File: src/rtl/vga_pkg.sv
`default_nettype none
// +--------------------------------------------------------------------------+
// | Package   : vga_pkg                                                      |
// | Purpose   : Geometry and capture-FSM encoding shared by the camera       |
// |             framebuffer writer and the VGA scan-out controller.          |
// | Contents  : FB_WIDTH, FB_HEIGHT, FB_SIZE, cap_state_t                    |
// | Revision  : 1.0 - initial release                                        |
// +--------------------------------------------------------------------------+
package vga_pkg;

  localparam int FB_WIDTH  = 176;
  localparam int FB_HEIGHT = 144;
  localparam int FB_SIZE   = FB_WIDTH * FB_HEIGHT;  // 25344, base of bank 1

  typedef enum logic [1:0] {
    SYNC   = 2'd0,  // wait for blanking so a partial frame is never captured
    VBLANK = 2'd1,  // between frames
    ACTIVE = 2'd2,  // capturing into the back bank
    SKIP   = 2'd3   // frame dropped, previous frame still awaiting swap
  } cap_state_t;

endpackage
`default_nettype wire

File: src/rtl/edge_detect.sv
`default_nettype none
// +--------------------------------------------------------------------------+
// | Module    : edge_detect                                                  |
// | Purpose   : Rise/fall pulses of a synchronous level, derived from a      |
// |             registered copy of that level.                               |
// | Ports     : vga_clk_25 - clock                                           |
// |             reset      - synchronous active-high reset                   |
// |             i_sig      - level to watch                                  |
// |             o_rise     - high for the cycle in which i_sig goes 0->1     |
// |             o_fall     - high for the cycle in which i_sig goes 1->0     |
// | Revision  : 1.0 - initial release                                        |
// +--------------------------------------------------------------------------+
module edge_detect (
  input  logic vga_clk_25,
  input  logic reset,
  input  logic i_sig,
  output logic o_rise,
  output logic o_fall
);

  logic r_prev;

  always_ff @(posedge vga_clk_25) begin
    if (reset) begin
      r_prev <= 1'b0;
    end else begin
      r_prev <= i_sig;
    end
  end

  assign o_rise = i_sig & ~r_prev;
  assign o_fall = ~i_sig & r_prev;

endmodule
`default_nettype wire

File: src/rtl/fb_capture_writer.sv
`default_nettype none
// +--------------------------------------------------------------------------+
// | Module    : fb_capture_writer                                            |
// | Purpose   : Captures a RAW camera stream into a ping-pong framebuffer,   |
// |             validates frame geometry and hands finished frames to the    |
// |             VGA side only at a VGA frame boundary.                       |
// | Ports     : vga_clk_25, reset          - clock, sync active-high reset   |
// |             cam_vsync/href/valid/data  - camera pixel stream             |
// |             vga_frame_start            - scan-out restart pulse          |
// |             wr_en/wr_addr/wr_data      - registered framebuffer write    |
// |             disp_bank, rd_base         - bank shown by scan-out          |
// |             frame_done, frame_err      - frame accepted / rejected pulse |
// |             drop_count                 - saturating skipped-frame count  |
// | Revision  : 1.0 - initial release                                        |
// +--------------------------------------------------------------------------+
module fb_capture_writer #(
  parameter int FB_WIDTH   = vga_pkg::FB_WIDTH,
  parameter int FB_HEIGHT  = vga_pkg::FB_HEIGHT,
  parameter int ADDR_WIDTH = 16,
  parameter int DATA_WIDTH = 8
) (
  input  logic                  vga_clk_25,
  input  logic                  reset,
  input  logic                  cam_vsync,
  input  logic                  cam_href,
  input  logic                  cam_valid,
  input  logic [DATA_WIDTH-1:0] cam_data,
  input  logic                  vga_frame_start,
  output logic                  wr_en,
  output logic [ADDR_WIDTH-1:0] wr_addr,
  output logic [DATA_WIDTH-1:0] wr_data,
  output logic                  disp_bank,
  output logic [ADDR_WIDTH-1:0] rd_base,
  output logic                  frame_done,
  output logic                  frame_err,
  output logic [7:0]            drop_count
);

  import vga_pkg::*;

  // x counts 0..FB_WIDTH; y counts 0..FB_HEIGHT+1 and parks at the top value
  // so a runaway line count can never wrap back onto FB_HEIGHT.
  localparam int c_xw = $clog2(FB_WIDTH + 1);
  localparam int c_yw = $clog2(FB_HEIGHT + 2);

  localparam logic [c_xw-1:0]       c_x_full     = c_xw'(FB_WIDTH);
  localparam logic [c_xw-1:0]       c_x_one      = c_xw'(1);
  localparam logic [c_yw-1:0]       c_y_full     = c_yw'(FB_HEIGHT);
  localparam logic [c_yw-1:0]       c_y_sat      = c_yw'(FB_HEIGHT + 1);
  localparam logic [c_yw-1:0]       c_y_one      = c_yw'(1);
  localparam logic [ADDR_WIDTH-1:0] c_line_step  = ADDR_WIDTH'(FB_WIDTH);
  localparam logic [ADDR_WIDTH-1:0] c_bank1_base = ADDR_WIDTH'(FB_WIDTH * FB_HEIGHT);

  cap_state_t            r_state;
  logic [c_xw-1:0]       r_x;
  logic [c_yw-1:0]       r_y;
  logic [ADDR_WIDTH-1:0] r_line_base;
  logic                  r_err_flag;
  logic                  r_swap_pending;
  logic                  r_wr_en;
  logic [ADDR_WIDTH-1:0] r_wr_addr;
  logic [DATA_WIDTH-1:0] r_wr_data;
  logic                  r_disp_bank;
  logic [ADDR_WIDTH-1:0] r_rd_base;
  logic                  r_frame_done;
  logic                  r_frame_err;
  logic [7:0]            r_drop_count;

  logic                  w_vs_rise;
  logic                  w_vs_fall;
  logic                  w_href_rise;
  logic                  w_href_fall;
  logic [c_xw-1:0]       w_x_cur;
  logic                  w_pixel;
  logic                  w_pix_ok;
  logic                  w_pix_bad;
  logic                  w_line_bad;
  logic [c_yw-1:0]       w_y_next;
  logic                  w_frame_ok;
  logic [ADDR_WIDTH-1:0] w_bank_base;
  logic [ADDR_WIDTH-1:0] w_addr;
  logic                  w_swap;

  edge_detect u_vsync_edge (
    .vga_clk_25 (vga_clk_25),
    .reset      (reset),
    .i_sig      (cam_vsync),
    .o_rise     (w_vs_rise),
    .o_fall     (w_vs_fall)
  );

  edge_detect u_href_edge (
    .vga_clk_25 (vga_clk_25),
    .reset      (reset),
    .i_sig      (cam_href),
    .o_rise     (w_href_rise),
    .o_fall     (w_href_fall)
  );

  always_comb begin
    // Every line restarts at column 0, even if the counter were left dirty.
    w_x_cur     = w_href_rise ? '0 : r_x;
    w_pixel     = cam_href & cam_valid;
    w_pix_ok    = w_pixel & (w_x_cur < c_x_full) & (r_y < c_y_full);
    w_pix_bad   = w_pixel & ~w_pix_ok;
    w_line_bad  = w_href_fall & (r_x != c_x_full);
    // Line bookkeeping is folded in first so a line end coinciding with the
    // frame end is counted before the geometry check.
    w_y_next    = (w_href_fall && (r_y != c_y_sat)) ? r_y + c_y_one : r_y;
    w_frame_ok  = (w_y_next == c_y_full) & ~r_err_flag & ~w_pix_bad & ~w_line_bad;
    // Back bank is the one not on display.
    w_bank_base = r_disp_bank ? '0 : c_bank1_base;
    w_addr      = w_bank_base + r_line_base + ADDR_WIDTH'(w_x_cur);
    w_swap      = vga_frame_start & r_swap_pending;
  end

  always_ff @(posedge vga_clk_25) begin
    if (reset) begin
      r_state        <= SYNC;
      r_x            <= '0;
      r_y            <= '0;
      r_line_base    <= '0;
      r_err_flag     <= 1'b0;
      r_swap_pending <= 1'b0;
      r_wr_en        <= 1'b0;
      r_wr_addr      <= '0;
      r_wr_data      <= '0;
      r_disp_bank    <= 1'b0;
      r_rd_base      <= '0;
      r_frame_done   <= 1'b0;
      r_frame_err    <= 1'b0;
      r_drop_count   <= 8'd0;
    end else begin
      r_wr_en      <= 1'b0;
      r_frame_done <= 1'b0;
      r_frame_err  <= 1'b0;

      if (w_swap) begin
        r_disp_bank    <= ~r_disp_bank;
        r_rd_base      <= r_disp_bank ? '0 : c_bank1_base;
        r_swap_pending <= 1'b0;
      end

      case (r_state)
        SYNC: begin
          if (cam_vsync) begin
            r_state <= VBLANK;
          end
        end

        VBLANK: begin
          if (w_vs_fall) begin
            r_x         <= '0;
            r_y         <= '0;
            r_line_base <= '0;
            r_err_flag  <= 1'b0;
            // A swap landing on this very cycle frees the back bank, so the
            // new frame is captured rather than dropped.
            if (r_swap_pending && !vga_frame_start) begin
              r_state <= SKIP;
              if (r_drop_count != 8'hFF) begin
                r_drop_count <= r_drop_count + 8'd1;
              end
            end else begin
              r_state <= ACTIVE;
            end
          end
        end

        ACTIVE: begin
          if (w_pix_ok) begin
            r_wr_en   <= 1'b1;
            r_wr_addr <= w_addr;
            r_wr_data <= cam_data;
          end
          if (w_pixel) begin
            r_x <= (w_x_cur == c_x_full) ? w_x_cur : w_x_cur + c_x_one;
          end
          if (w_pix_bad) begin
            r_err_flag <= 1'b1;
          end
          if (w_href_fall) begin
            if (w_line_bad) begin
              r_err_flag <= 1'b1;
            end
            r_x         <= '0;
            r_y         <= w_y_next;
            r_line_base <= r_line_base + c_line_step;
          end
          if (w_vs_rise) begin
            if (w_frame_ok) begin
              r_frame_done   <= 1'b1;
              r_swap_pending <= 1'b1;
            end else begin
              r_frame_err <= 1'b1;
            end
            r_x         <= '0;
            r_y         <= '0;
            r_line_base <= '0;
            r_err_flag  <= 1'b0;
            r_state     <= VBLANK;
          end
        end

        SKIP: begin
          if (w_vs_rise) begin
            r_state <= VBLANK;
          end
        end

        default: r_state <= SYNC;
      endcase
    end
  end

  assign wr_en      = r_wr_en;
  assign wr_addr    = r_wr_addr;
  assign wr_data    = r_wr_data;
  assign disp_bank  = r_disp_bank;
  assign rd_base    = r_rd_base;
  assign frame_done = r_frame_done;
  assign frame_err  = r_frame_err;
  assign drop_count = r_drop_count;

endmodule
`default_nettype wire
File: config.mk
export PLATFORM = asap7
export DESIGN_NAME = fb_capture_writer
export DESIGN_NICKNAME = d
export VERILOG_FILES = /design/src/rtl/vga_pkg.sv /design/src/rtl/edge_detect.sv /design/src/rtl/fb_capture_writer.sv
export SDC_FILE = /design/constraint.sdc
export NUM_CORES = 1
export LEC_CHECK = 0
export BUFFER_PORTS_ARGS = -buffer_cell BUFx4_ASAP7_75t_R
export CORE_MARGIN = 1.5
export CORE_UTILIZATION = 45
export CORNER = BC
export DETAILED_ROUTE_END_ITERATION = 6
export PLACE_DENSITY_LB_ADDON = 0.15
export SYNTH_ARGS = -nofsm -noshare
export SYNTH_HDL_FRONTEND = slang
export SYNTH_SLANG_ARGS = --single-unit
File: constraint.sdc
# times in ps, capacitances in fF
create_clock -name vga_clk_25 -period 190 [get_ports vga_clk_25]
set_input_delay 38 -clock vga_clk_25 [delete_from_list [all_inputs] [get_ports vga_clk_25]]
set_output_delay 38 -clock vga_clk_25 [all_outputs]
set_load 0.5 [all_outputs]
==> flow_metrics.env, run 1 <==
export IMPL_status="finished with violations"
export IMPL_violations="negative setup slack"
export IMPL_sequential_share_of_power_pct=52.7
export IMPL_layout_nets=651
export IMPL_power_internal_uw=817
export IMPL_final_hold_viol_count=0
export IMPL_cts_max_level=3
export IMPL_power_combinational_fraction_pct=8.3
export IMPL_wl_m3_um=608
export IMPL_detailed_place_area_um2=74.7
export IMPL_tritoncts="done"
export IMPL_detailedPlacementHpwl_um=974
export IMPL_avgSynthCellArea_um2=0.124
export IMPL_start_util_pct=46.2
export IMPL_skew_ps=2.86
export IMPL_ff2ff_setup_slack_ps=-10
export IMPL_route_detailed_drc=0
export IMPL_yosysUniqueCellTypes=42
export IMPL_antenna_cells=0
export IMPL_die_height_um=14.6
export IMPL_post_synth_inst_count=492
export IMPL_power_ir_vdd_worst_uv=4750
export IMPL_yosysSeqAreaShare_pct=33.6
export IMPL_static_leakage_power_uw=0.0627
export IMPL_synth_cell_area_um2=60.8
export IMPL_critical_setup_path_kind="reg -> reg"
export IMPL_drt_total_wl_um=1270
export IMPL_num_fill_cells=709
export IMPL_timing_max_transition_violations_final=0
export IMPL_slew_headroom_pct=79.0
export IMPL_rows=42
export IMPL_cp_max_fo=5
export IMPL_instances_no_fill=725
export IMPL_grt_max_degree=24
export IMPL_area_added_between_synthesis_and_finish_pct=29.7
export IMPL_final_setup_worst_slack_ps=-10.4
export IMPL_cp_data_required_time_ps=235
export IMPL_r2r_start="u_href_edge.r_prev"
export IMPL_place_detailed_instances=693
export IMPL_post_synth_main_area_contributors="DFFHQNx1 34%, OA21x2 5.0%, INVx1 4.6%"
export IMPL_worst_hold_path_type="in -> reg"
export IMPL_die_area_um2=214
export IMPL_power_share_clock_pct=39.0
export IMPL_clkLatencyLatePin_ps=47
export IMPL_setup_worst_path_start_class="flip-flop"
export IMPL_dr_wl_m4_um=90
export IMPL_clock_tree_root_cell="BUFx4"
export IMPL_p_sw_uw=246
export IMPL_p_per_area_nw_per_um2=13500
export IMPL_buffer_ports_inserted=53
export IMPL_critical_path_startpoint="u_href_edge.r_prev"
export IMPL_p_sw_share_pct=23.1
export IMPL_numCtsBuffers=9
export IMPL_drt_vias_per_instance=6.35
export IMPL_globalRoute_totalOverflow=0
export IMPL_floorplan_core_area_um2=132
export IMPL_wl_m2_um=542
export IMPL_drive_gt1_share_pct=49.9
export IMPL_groute_usage_overall_pct=7.36
export IMPL_yosys_warnings=1
export IMPL_final_seq_area_um2=20.4
export IMPL_die_width_um=14.6
export IMPL_ys_flop_type="DFFHQNx1"
export IMPL_fmax_ghz=4.99
export IMPL_min_period_over_period_pct=105
export IMPL_drv_cap=0
export IMPL_path_clk_slew_ps=17
export IMPL_wl_per_cell_um=1.75
export IMPL_timing_hold_worst_start="reset"
export IMPL_cts_sink_count=70
export IMPL_grt_setup_unrepaired="true"
export IMPL_clk_path_buf_depth=2
export IMPL_synth_async_sr_flop_share_pct=0
export IMPL_layout_min_cycle_time_ps=200
export IMPL_synth_largest_area_cell="DFFHQNx1"
export IMPL_number_of_placed_i_o_pins=66
export IMPL_tightest_slew_ps=67.3
export IMPL_finalSetupViolations=30
export IMPL_synth_top_area_share_pct=33.6
export IMPL_cp_arrival_ps=245
export IMPL_multi_input_area_um2=34.2
export IMPL_place_congestion=0.535
export IMPL_remaining_antenna_violation_count=0
export IMPL_ys_seq_elements=70
export IMPL_detail_route_first_pass_iterations=3
export IMPL_grt_first_pass_wirelength_um=2050
export IMPL_whs_ps=21.0
export IMPL_vias=4607
export IMPL_fin_area_um2=78.9
export IMPL_critPathCaptureType="flip-flop"
export IMPL_first_global_vias=4403
export IMPL_dr_first_iter_drc_count=62
[critical path: stages, from the launching register on]
cell and delay (ps):
DFFHQNx1 44, BUFx6f 16, AOI211x1 21, OR3x1 25
AO22x2 21, OA211x2 28, OA21x2 18, AO221x2 24
[final cells by class]
type                            instances  share of cell area [%]
Tap cell                               84                    3.11
Clock buffer                           13                    2.05
Multi-Input combinational cell        311                    43.4
Clock inverter                          2                   0.185
Timing Repair Buffer                  169                    21.1
Inverter                               64                    3.57
Sequential cell                        70                    25.9
Tie cell                               12                   0.666
[flip-flops by register name (all words and copies together), names as in the netlist]
name	count
drop_count	8
frame_done	1
frame_err	1
r_err_flag	1
r_line_base	12
r_state	2
r_swap_pending	1
r_x	8
r_y	8
rd_base	1
u_href_edge.r_prev	1
u_vsync_edge.r_prev	1
wr_addr	16
wr_data	8
wr_en	1
[metal layers]
layer	track usage [%]	vias up	share of wire [%]
M4	2.28	41	7.1
M7	0	-	0
M6	0	0	0
M2	16.5	2485	43
M5	2.13	0	2.2
M1	-	1907	-
M3	14.9	174	48
[layout by cell type, fill, tap and decap left out, types with 6 or more instances in the layout]
| master | count |
|---|---|
| AO21x1 | 20 |
| AOI211x1 | 6 |
| OAI22x1 | 7 |
| BUFx4 | 62 |
| AND3x1 | 24 |
| NOR2x1 | 24 |
| BUFx6f | 18 |
| TIELOx1 | 12 |
| OA211x2 | 24 |
| XNOR2x2 | 16 |
| OA21x2 | 30 |
| AND2x2 | 25 |
| NAND2x1 | 22 |
| AOI21x1 | 18 |
| BUFx3 | 96 |
| OR3x1 | 24 |
| DFFHQNx1 | 68 |
| OR4x1 | 8 |
| INVx1 | 63 |
| OR2x2 | 14 |
| OAI21x1 | 8 |
[through the flow]
| step | utilization, % | power (uW) | setup TNS (ps) | worst slack, ps |
|---|---|---|---|---|
| floorplan | - | 638 | -127 | -16.9 |
| global placement | 56.7 | 663 | -574 | -23.5 |
| detailed placement | 56.7 | 664 | -619 | -25.4 |
| CTS | 59.2 | 1070 | -105 | -10.7 |
| global route | 59.9 | 1090 | -303 | -15.4 |
| finish | 59.9 | 1060 | -138 | -10.4 |
[worst paths after layout]
kind	endpoint	cells after the start
setup / recovery	wr_addr[15]	7
hold / removal	r_y[1]	3
setup reg to reg	wr_addr[15]	7
hold reg to reg	wr_addr[0]	1
[what timing repair did]
item,in CTS,in global routing
endpoints found under the setup margin,45,55
hold buffers,0,0
resized for setup,11,12
cloned,0,1
pin swaps,38,25
setup buffers,12,4
[power by group through the flow]
stage / sequential, uW / clock, uW / combinational (uW)
global route: 560 / 437 / 92.8
floorplan: 580 / 0 / 57.3
global placement: 580 / 0 / 82.9
finish: 560 / 415 / 88.6
CTS: 560 / 421 / 87.2
detailed placement: 580 / 0 / 83.4
[cells by family (layout without fill, tap and decap cells)]
logic type	count (synthesis)	after routing	share of synthesized area, %
flops	70	70	33.6
simple gates	162	162	24.7
buf+inv	110	248	10.8
other cells	1	12	0.0719
compound gates	125	125	24.4
xor+xnor	24	24	6.40
[cells in the mapped netlist (4+ instances only)]
| library cell | count |
|---|---|
| DFFHQNx1 | 70 |
| INVx1 | 64 |
| BUFx2 | 35 |
| OA21x2 | 30 |
| NOR2x1 | 26 |
| AND2x2 | 25 |
| OR3x1 | 25 |
| AND3x1 | 24 |
| NAND2x1 | 24 |
| OA211x2 | 24 |
| AO21x1 | 21 |
| AOI21x1 | 18 |
| XNOR2x2 | 16 |
| OR2x2 | 15 |
| OAI21x1 | 8 |
| OR4x1 | 8 |
| OAI22x1 | 7 |
| AOI211x1 | 6 |
| BUFx3 | 6 |
| AND4x1 | 5 |
| XOR2x2 | 5 |
| BUFx6f | 4 |
| OR5x1 | 4 |
Power figures use the tool's default switching activity.
==> inputs of run 2 (changes only) <==
--- a/config.mk
+++ b/config.mk
@@ -13,4 +13,6 @@
 export PLACE_DENSITY_LB_ADDON = 0.15
 export SYNTH_ARGS = -nofsm -noshare
 export SYNTH_HDL_FRONTEND = slang
+export SYNTH_HIERARCHICAL = 1
+export SYNTH_MINIMUM_KEEP_SIZE = 0
 export SYNTH_SLANG_ARGS = --single-unit
==> constraint.sdc (replaced) <==
# times in ps, capacitances in fF
create_clock -name vga_clk_25 -period 221 [get_ports vga_clk_25]
set_input_delay 44.2 -clock vga_clk_25 [delete_from_list [all_inputs] [get_ports vga_clk_25]]
set_output_delay 44.2 -clock vga_clk_25 [all_outputs]
set_load 0.5 [all_outputs]
==> flow_metrics.env, run 2 <==
export IMPL_status="finished with violations"
export IMPL_violations="negative setup slack"
export IMPL_grt_first_pass_wirelength_um=1900
export IMPL_route_detailed_drc=0
export IMPL_static_leakage_power_uw=0.0567
export IMPL_drt_vias_per_instance=6.38
export IMPL_slew_headroom_pct=78.6
export IMPL_ys_seq_elements=70
export IMPL_clkLatencyLatePin_ps=47
export IMPL_fmax_ghz=3.81
export IMPL_fin_area_um2=74.8
export IMPL_ctsHoldBuffers=0
export IMPL_min_period_over_period_pct=119
export IMPL_cp_arrival_ps=301
export IMPL_detail_route_first_pass_iterations=4
export IMPL_yosys_warnings=34
export IMPL_dr_first_iter_drc_count=89
export IMPL_synth_top_area_share_pct=33.6
export IMPL_synth_cell_area_um2=60.7
export IMPL_groute_usage_overall_pct=6.84
export IMPL_synth_most_common_cell="INVx1"
export IMPL_synth_top_cells_by_count="72 x INVx1, 70 x DFFHQNx1, 36 x BUFx2, 35 x OR3x1, 30 x NAND2x1"
export IMPL_yosysSeqAreaShare_pct=33.6
export IMPL_wl_per_cell_um=1.69
export IMPL_clock_tree_root_cell="BUFx4"
export IMPL_commonest_cells_after_routing_fill_and_taps_aside="72 x INVx1, 70 x DFFHQNx1, 68 x BUFx3"
export IMPL_synth_xor_area_share_pct=6.39
export IMPL_detailed_place_area_um2=71.0
export IMPL_vias=4461
export IMPL_timing_setup_tns_ps=-316
export IMPL_largest_register_ffs=16
export IMPL_globalRoute_totalOverflow=0
export IMPL_floorplan_core_area_um2=131
export IMPL_cp_max_fo=6
export IMPL_power_total_uw=904
export IMPL_setup_worst_path_start_class="flip-flop"
export IMPL_cts_sink_count=70
export IMPL_drv_cap=0
export IMPL_worst_hold_path_type="in -> reg"
export IMPL_die_height_um=14.6
export IMPL_start_util_pct=46.3
export IMPL_synth_compound_area_share_pct=18.3
export IMPL_area_added_between_synthesis_and_finish_pct=23.2
export IMPL_final_seq_area_um2=20.4
export IMPL_grt_setup_unrepaired="true"
export IMPL_drive_gt1_share_pct=43.9
export IMPL_final_setup_worst_slack_ps=-41.2
export IMPL_number_of_placed_i_o_pins=66
export IMPL_grt_max_degree=25
export IMPL_avgSynthCellArea_um2=0.121
export IMPL_buffer_ports_inserted=53
export IMPL_commonest_non_fill_non_tap_cell_in_the_layout="INVx1"
export IMPL_antenna_cells=0
export IMPL_die_area_um2=213
export IMPL_critPathCaptureType="flip-flop"
export IMPL_place_congestion=0.519
export IMPL_layout_min_cycle_time_ps=262
export IMPL_instances_no_fill=699
export IMPL_layout_nets=626
export IMPL_p_per_area_nw_per_um2=12100
export IMPL_cp_data_required_time_ps=260
export IMPL_place_detailed_instances=668
export IMPL_rows=42
export IMPL_drt_total_wl_um=1180
export IMPL_num_fill_cells=702
export IMPL_synth_async_sr_flop_share_pct=0
export IMPL_critical_setup_path_kind="reg -> reg"
export IMPL_adder_and_majority_cell_fraction_of_the_synthesized_area_pct=1.11
export IMPL_multi_input_area_um2=33.2
export IMPL_yosysUniqueCellTypes=39
export IMPL_die_width_um=14.6
export IMPL_first_global_vias=4106
export IMPL_post_synth_inst_count=503
export IMPL_remaining_antenna_violation_count=0
export IMPL_numCtsBuffers=9
export IMPL_synth_comb_area_leader="simple AND/OR/NAND/NOR gates"
export IMPL_power_ir_vdd_worst_uv=3360
export IMPL_path_clk_slew_ps=17
export IMPL_tritoncts="done"
export IMPL_final_hold_viol_count=0
export IMPL_cts_max_level=3
export IMPL_synth_largest_area_cell="DFFHQNx1"
export IMPL_skew_ps=3.24
export IMPL_simple_gate_fraction_of_synth_area_pct=28.6
export IMPL_finalSetupViolations=24
export IMPL_post_synth_main_area_contributors="DFFHQNx1 34%, INVx1 5.2%, OR3x1 5.0%"
export IMPL_clk_path_buf_depth=2
export IMPL_detailedPlacementHpwl_um=874
export IMPL_tightest_slew_ps=68.3
export IMPL_timing_max_transition_violations_final=0
export IMPL_ys_flop_type="DFFHQNx1"
[run 2: cell count changes after synthesis, moves of 4 or more]
cell     delta
NOR2x1      -6
AND5x1      +4
AND3x1      -6
AOI21x1     -6
OA21x2      -7
OR3x1      +10
AND2x4      +5
NAND2x1     +6
INVx1       +8
OR4x1       +8
AO21x1      -7
[run 2: path summary, 6_finish.rpt]
path,end,slack (ps),cells after the start,from
hold / removal,r_state[1],14,2,reset
setup reg to reg,wr_addr[14],-41,11,u_href_edge/r_prev
setup / recovery,wr_addr[14],-41,11,u_href_edge/r_prev
hold reg to reg,wr_addr[0],43,1,wr_addr[0]
[run 2: critical path, stage by stage, from the launching register on]
cell	delay (ps)
DFFHQNx1	41
AND2x4	20
OR3x2	28
AND4x2	17
AOI211x1	16
NOR3x1	17
AND2x2	19
FAx1	18
XNOR2x2	26
XNOR2x2	25
NAND2x1	6
OA211x2	19
[run 2: routing by layer]
layer | track usage [%] | vias to the layer above | routed length [um]
M7 | 0 | - | 0
M6 | 0 | 0 | 0
M5 | 2.09 | 0 | 29
M4 | 2.18 | 37 | 88
M3 | 12.5 | 191 | 524
M2 | 16.7 | 2383 | 537
M1 | - | 1850 | -
[run 2: kinds of logic (layout without fill, tap and decap cells)]
logic type | Yosys count | in the layout
flip-flops | 70 | 70
buffers and inverters | 123 | 223
XOR/XNOR | 24 | 24
other | 1 | 13
adder cells (fa/ha/maj) | 4 | 4
AND/OR/NAND/NOR | 185 | 185
AO/OA/AOI/OAI | 96 | 96
[run 2: layout make-up]
type	instances	area share, %
clock inverter	2	0.195
clock buffer	14	2.20
inverter	75	4.45
sequential	70	27.3
tap	84	3.28
multi-input combinational	309	44.4
timing repair buffer	132	17.5
tie	13	0.761
[run 2: what timing repair did]
action	in CTS	in global routing
endpoints found under the setup margin	27	29
pin swaps	5	7
resized for setup	11	5
setup buffers	5	4
gates cloned	4	2
[run 2: per-stage QoR]
stage	worst slack [ps]	hold WS (ps)	util [%]
after floorplan	-50.1	39.0	-
after global placement	-63.0	40.6	54.2
after detailed placement	-67.2	42.3	54.2
after CTS	-41.3	12.7	56.5
after global routing	-49.8	11.9	57.1
final	-41.2	13.6	57.1
[run 2: power breakdown]
group          switching [uW]  internal, uW  leakage (uW)  total, uW
Sequential               3.21           479        0.0115        483
Combinational            34.4          30.2        0.0438       64.7
Clock                     172           184       0.00141        356
==> inputs of run 3 (changes only) <==
--- a/config.mk
+++ b/config.mk
@@ -11,6 +11,7 @@
 export CORNER = BC
 export DETAILED_ROUTE_END_ITERATION = 6
 export PLACE_DENSITY_LB_ADDON = 0.15
+export REMOVE_ABC_BUFFERS = 1
 export SYNTH_ARGS = -nofsm -noshare
 export SYNTH_HDL_FRONTEND = slang
 export SYNTH_HIERARCHICAL = 1
==> flow_metrics.env, run 3 (synthesized netlist as in run 2, its figures left out) <==
export IMPL_status="finished with violations"
export IMPL_violations="negative setup slack"
export IMPL_cts_sink_count=70
export IMPL_number_of_placed_i_o_pins=66
export IMPL_clkLatencyLatePin_ps=47
export IMPL_cts_max_level=3
export IMPL_numCtsBuffers=9
export IMPL_antenna_cells=0
export IMPL_dr_wl_m4_um=77
export IMPL_worst_hold_path_type="in -> reg"
export IMPL_cp_cell_sequence="AND2x4 -> OR3x2 -> AND4x2 -> AOI211x1 -> NOR3x1 -> AND2x2 -> FAx1 -> XNOR2x2 -> XNOR2x2 -> NAND2x1 -> OA211x2"
export IMPL_grt_first_pass_wirelength_um=1940
export IMPL_vias=4496
export IMPL_final_hold_viol_count=0
export IMPL_p_per_area_nw_per_um2=12400
export IMPL_detail_route_first_pass_iterations=3
export IMPL_skew_ps=2.78
export IMPL_final_seq_area_um2=20.4
export IMPL_whs_ps=16.5
export IMPL_tritoncts="done"
export IMPL_die_height_um=14.6
export IMPL_first_global_vias=4264
export IMPL_clk_path_buf_depth=2
export IMPL_clock_tree_root_cell="BUFx4"
export IMPL_grt_max_degree=26
export IMPL_wl_m2_um=513
export IMPL_groute_usage_overall_pct=7.08
export IMPL_cp_arrival_ps=302
export IMPL_path_clk_slew_ps=17
export IMPL_wl_per_cell_um=1.73
export IMPL_cp_max_fo=6
export IMPL_grt_setup_unrepaired="true"
export IMPL_timing_max_transition_violations_final=0
export IMPL_dp_worst_setup_slack_ps=-66.3
export IMPL_route_detailed_drc=0
export IMPL_wl_m3_um=588
export IMPL_area_added_between_synthesis_and_finish_pct=25.5
export IMPL_dr_first_iter_drc_count=63
export IMPL_layout_nets=633
export IMPL_power_ir_vdd_worst_uv=4360
export IMPL_final_util_pct=58.1
export IMPL_critical_setup_path_kind="reg -> reg"
export IMPL_timing_setup_tns_ps=-360
export IMPL_critical_path_top_cell_by_count="XNOR2x2"
export IMPL_min_period_over_period_pct=119
export IMPL_commonest_cells_after_routing_fill_and_taps_aside="72 x INVx1, 70 x DFFHQNx1, 66 x BUFx3"
export IMPL_remaining_antenna_violation_count=0
export IMPL_globalRoute_totalOverflow=0
export IMPL_start_util_pct=46.3
export IMPL_layout_min_cycle_time_ps=262
export IMPL_drv_cap=0
export IMPL_floorplan_core_area_um2=131
export IMPL_slew_headroom_pct=81.0
export IMPL_tightest_slew_ps=60.9
export IMPL_place_congestion=0.522
export IMPL_drt_vias_per_instance=6.37
export IMPL_drive_gt1_share_pct=44.7
export IMPL_detailedPlacementHpwl_um=887
export IMPL_cpMaxStageDelayCell="DFFHQNx1"
export IMPL_cp_data_required_time_ps=261
export IMPL_final_setup_worst_slack_ps=-41.0
export IMPL_drt_total_wl_um=1220
export IMPL_commonest_non_fill_non_tap_cell_in_the_layout="INVx1"
export IMPL_longest_individual_stage_delay_on_the_worst_path_ps=41
export IMPL_fmax_ghz=3.82
export IMPL_num_fill_cells=747
export IMPL_finalSetupViolations=28
export IMPL_die_width_um=14.6
export IMPL_critPathCaptureType="flip-flop"
export IMPL_static_leakage_power_uw=0.0584
export IMPL_setup_worst_path_start_class="flip-flop"
export IMPL_buffer_ports_inserted=53
export IMPL_largest_register_ffs=16
export IMPL_rows=42
export IMPL_die_area_um2=213
export IMPL_multi_input_area_um2=33.2
-- run 3: changes by cell type in the layout (fill, tap and decap cells not counted), moves of 2 or more --
cell    before  now
BUFx6f       6   17
BUFx2        3    1
BUFx3       68   66
BUFx4f       2    4
-- run 3: per-layer routing --
| metal | part of all wire (%) | track usage [%] | vias up |
|---|---|---|---|
| M4 | 6.3 | 2.03 | 47 |
| M1 | - | - | 1863 |
| M6 | 0 | 0 | 0 |
| M2 | 42 | 15.5 | 2397 |
| M5 | 3.4 | 2.65 | 0 |
| M3 | 48 | 14.2 | 189 |
| M7 | 0 | 0 | - |
-- run 3: critical path: cells and delay by family, from the launching register on --
kind                       cells  cell delay [ps]
AOI/OAI and AO/OA              2               35
and+or+nand+nor                6              108
DFF                            1               41
xor gates and xnor gates       2               50
adders and majority gates      1               18
-- run 3: area by class of cell --
class,instances,area share (%)
clock inverters,1,0.0957
tie cells,13,0.747
clock buffers,15,2.53
well taps,84,3.22
inverters,75,4.37
flip-flops and latches,70,26.8
repair buffers,139,18.6
multi-input cells,309,43.6
-- run 3: path summary, 6_finish.rpt --
check,depth (start not counted),from,to,slack (ps)
max reg2reg,11,u_href_edge/r_prev,wr_addr[14],-41
max,11,u_href_edge/r_prev,wr_addr[14],-41
min reg2reg,1,wr_addr[0],wr_addr[0],40
min,2,cam_vsync,u_vsync_edge/r_prev,16
-- run 3: where the power goes --
part	total, uW	switching [uW]	internal [uW]
logic	72.9	36.9	36.0
registers	482	2.61	479
clock network	392	174	218
-- run 3: what timing repair did --
action | 4_1_cts | 5_1_grt
setup buffers | 9 | 6
hold buffers | 0 | 0
cloned | 4 | 2
resized for setup | 14 | 20
pin swaps | 36 | 34
setup endpoints to repair | 23 | 33
-- run 3: metrics by stage --
step           instance area (um2)  cells  total power, uW
4_1_cts                       75.3    701              951
3_3_place_gp                  71.5    672              563
3_5_place_dp                  71.5    672              564
5_1_grt                       76.1    706              971
6_report                      76.1    706              947
2_1_floorplan                 57.3    467              532
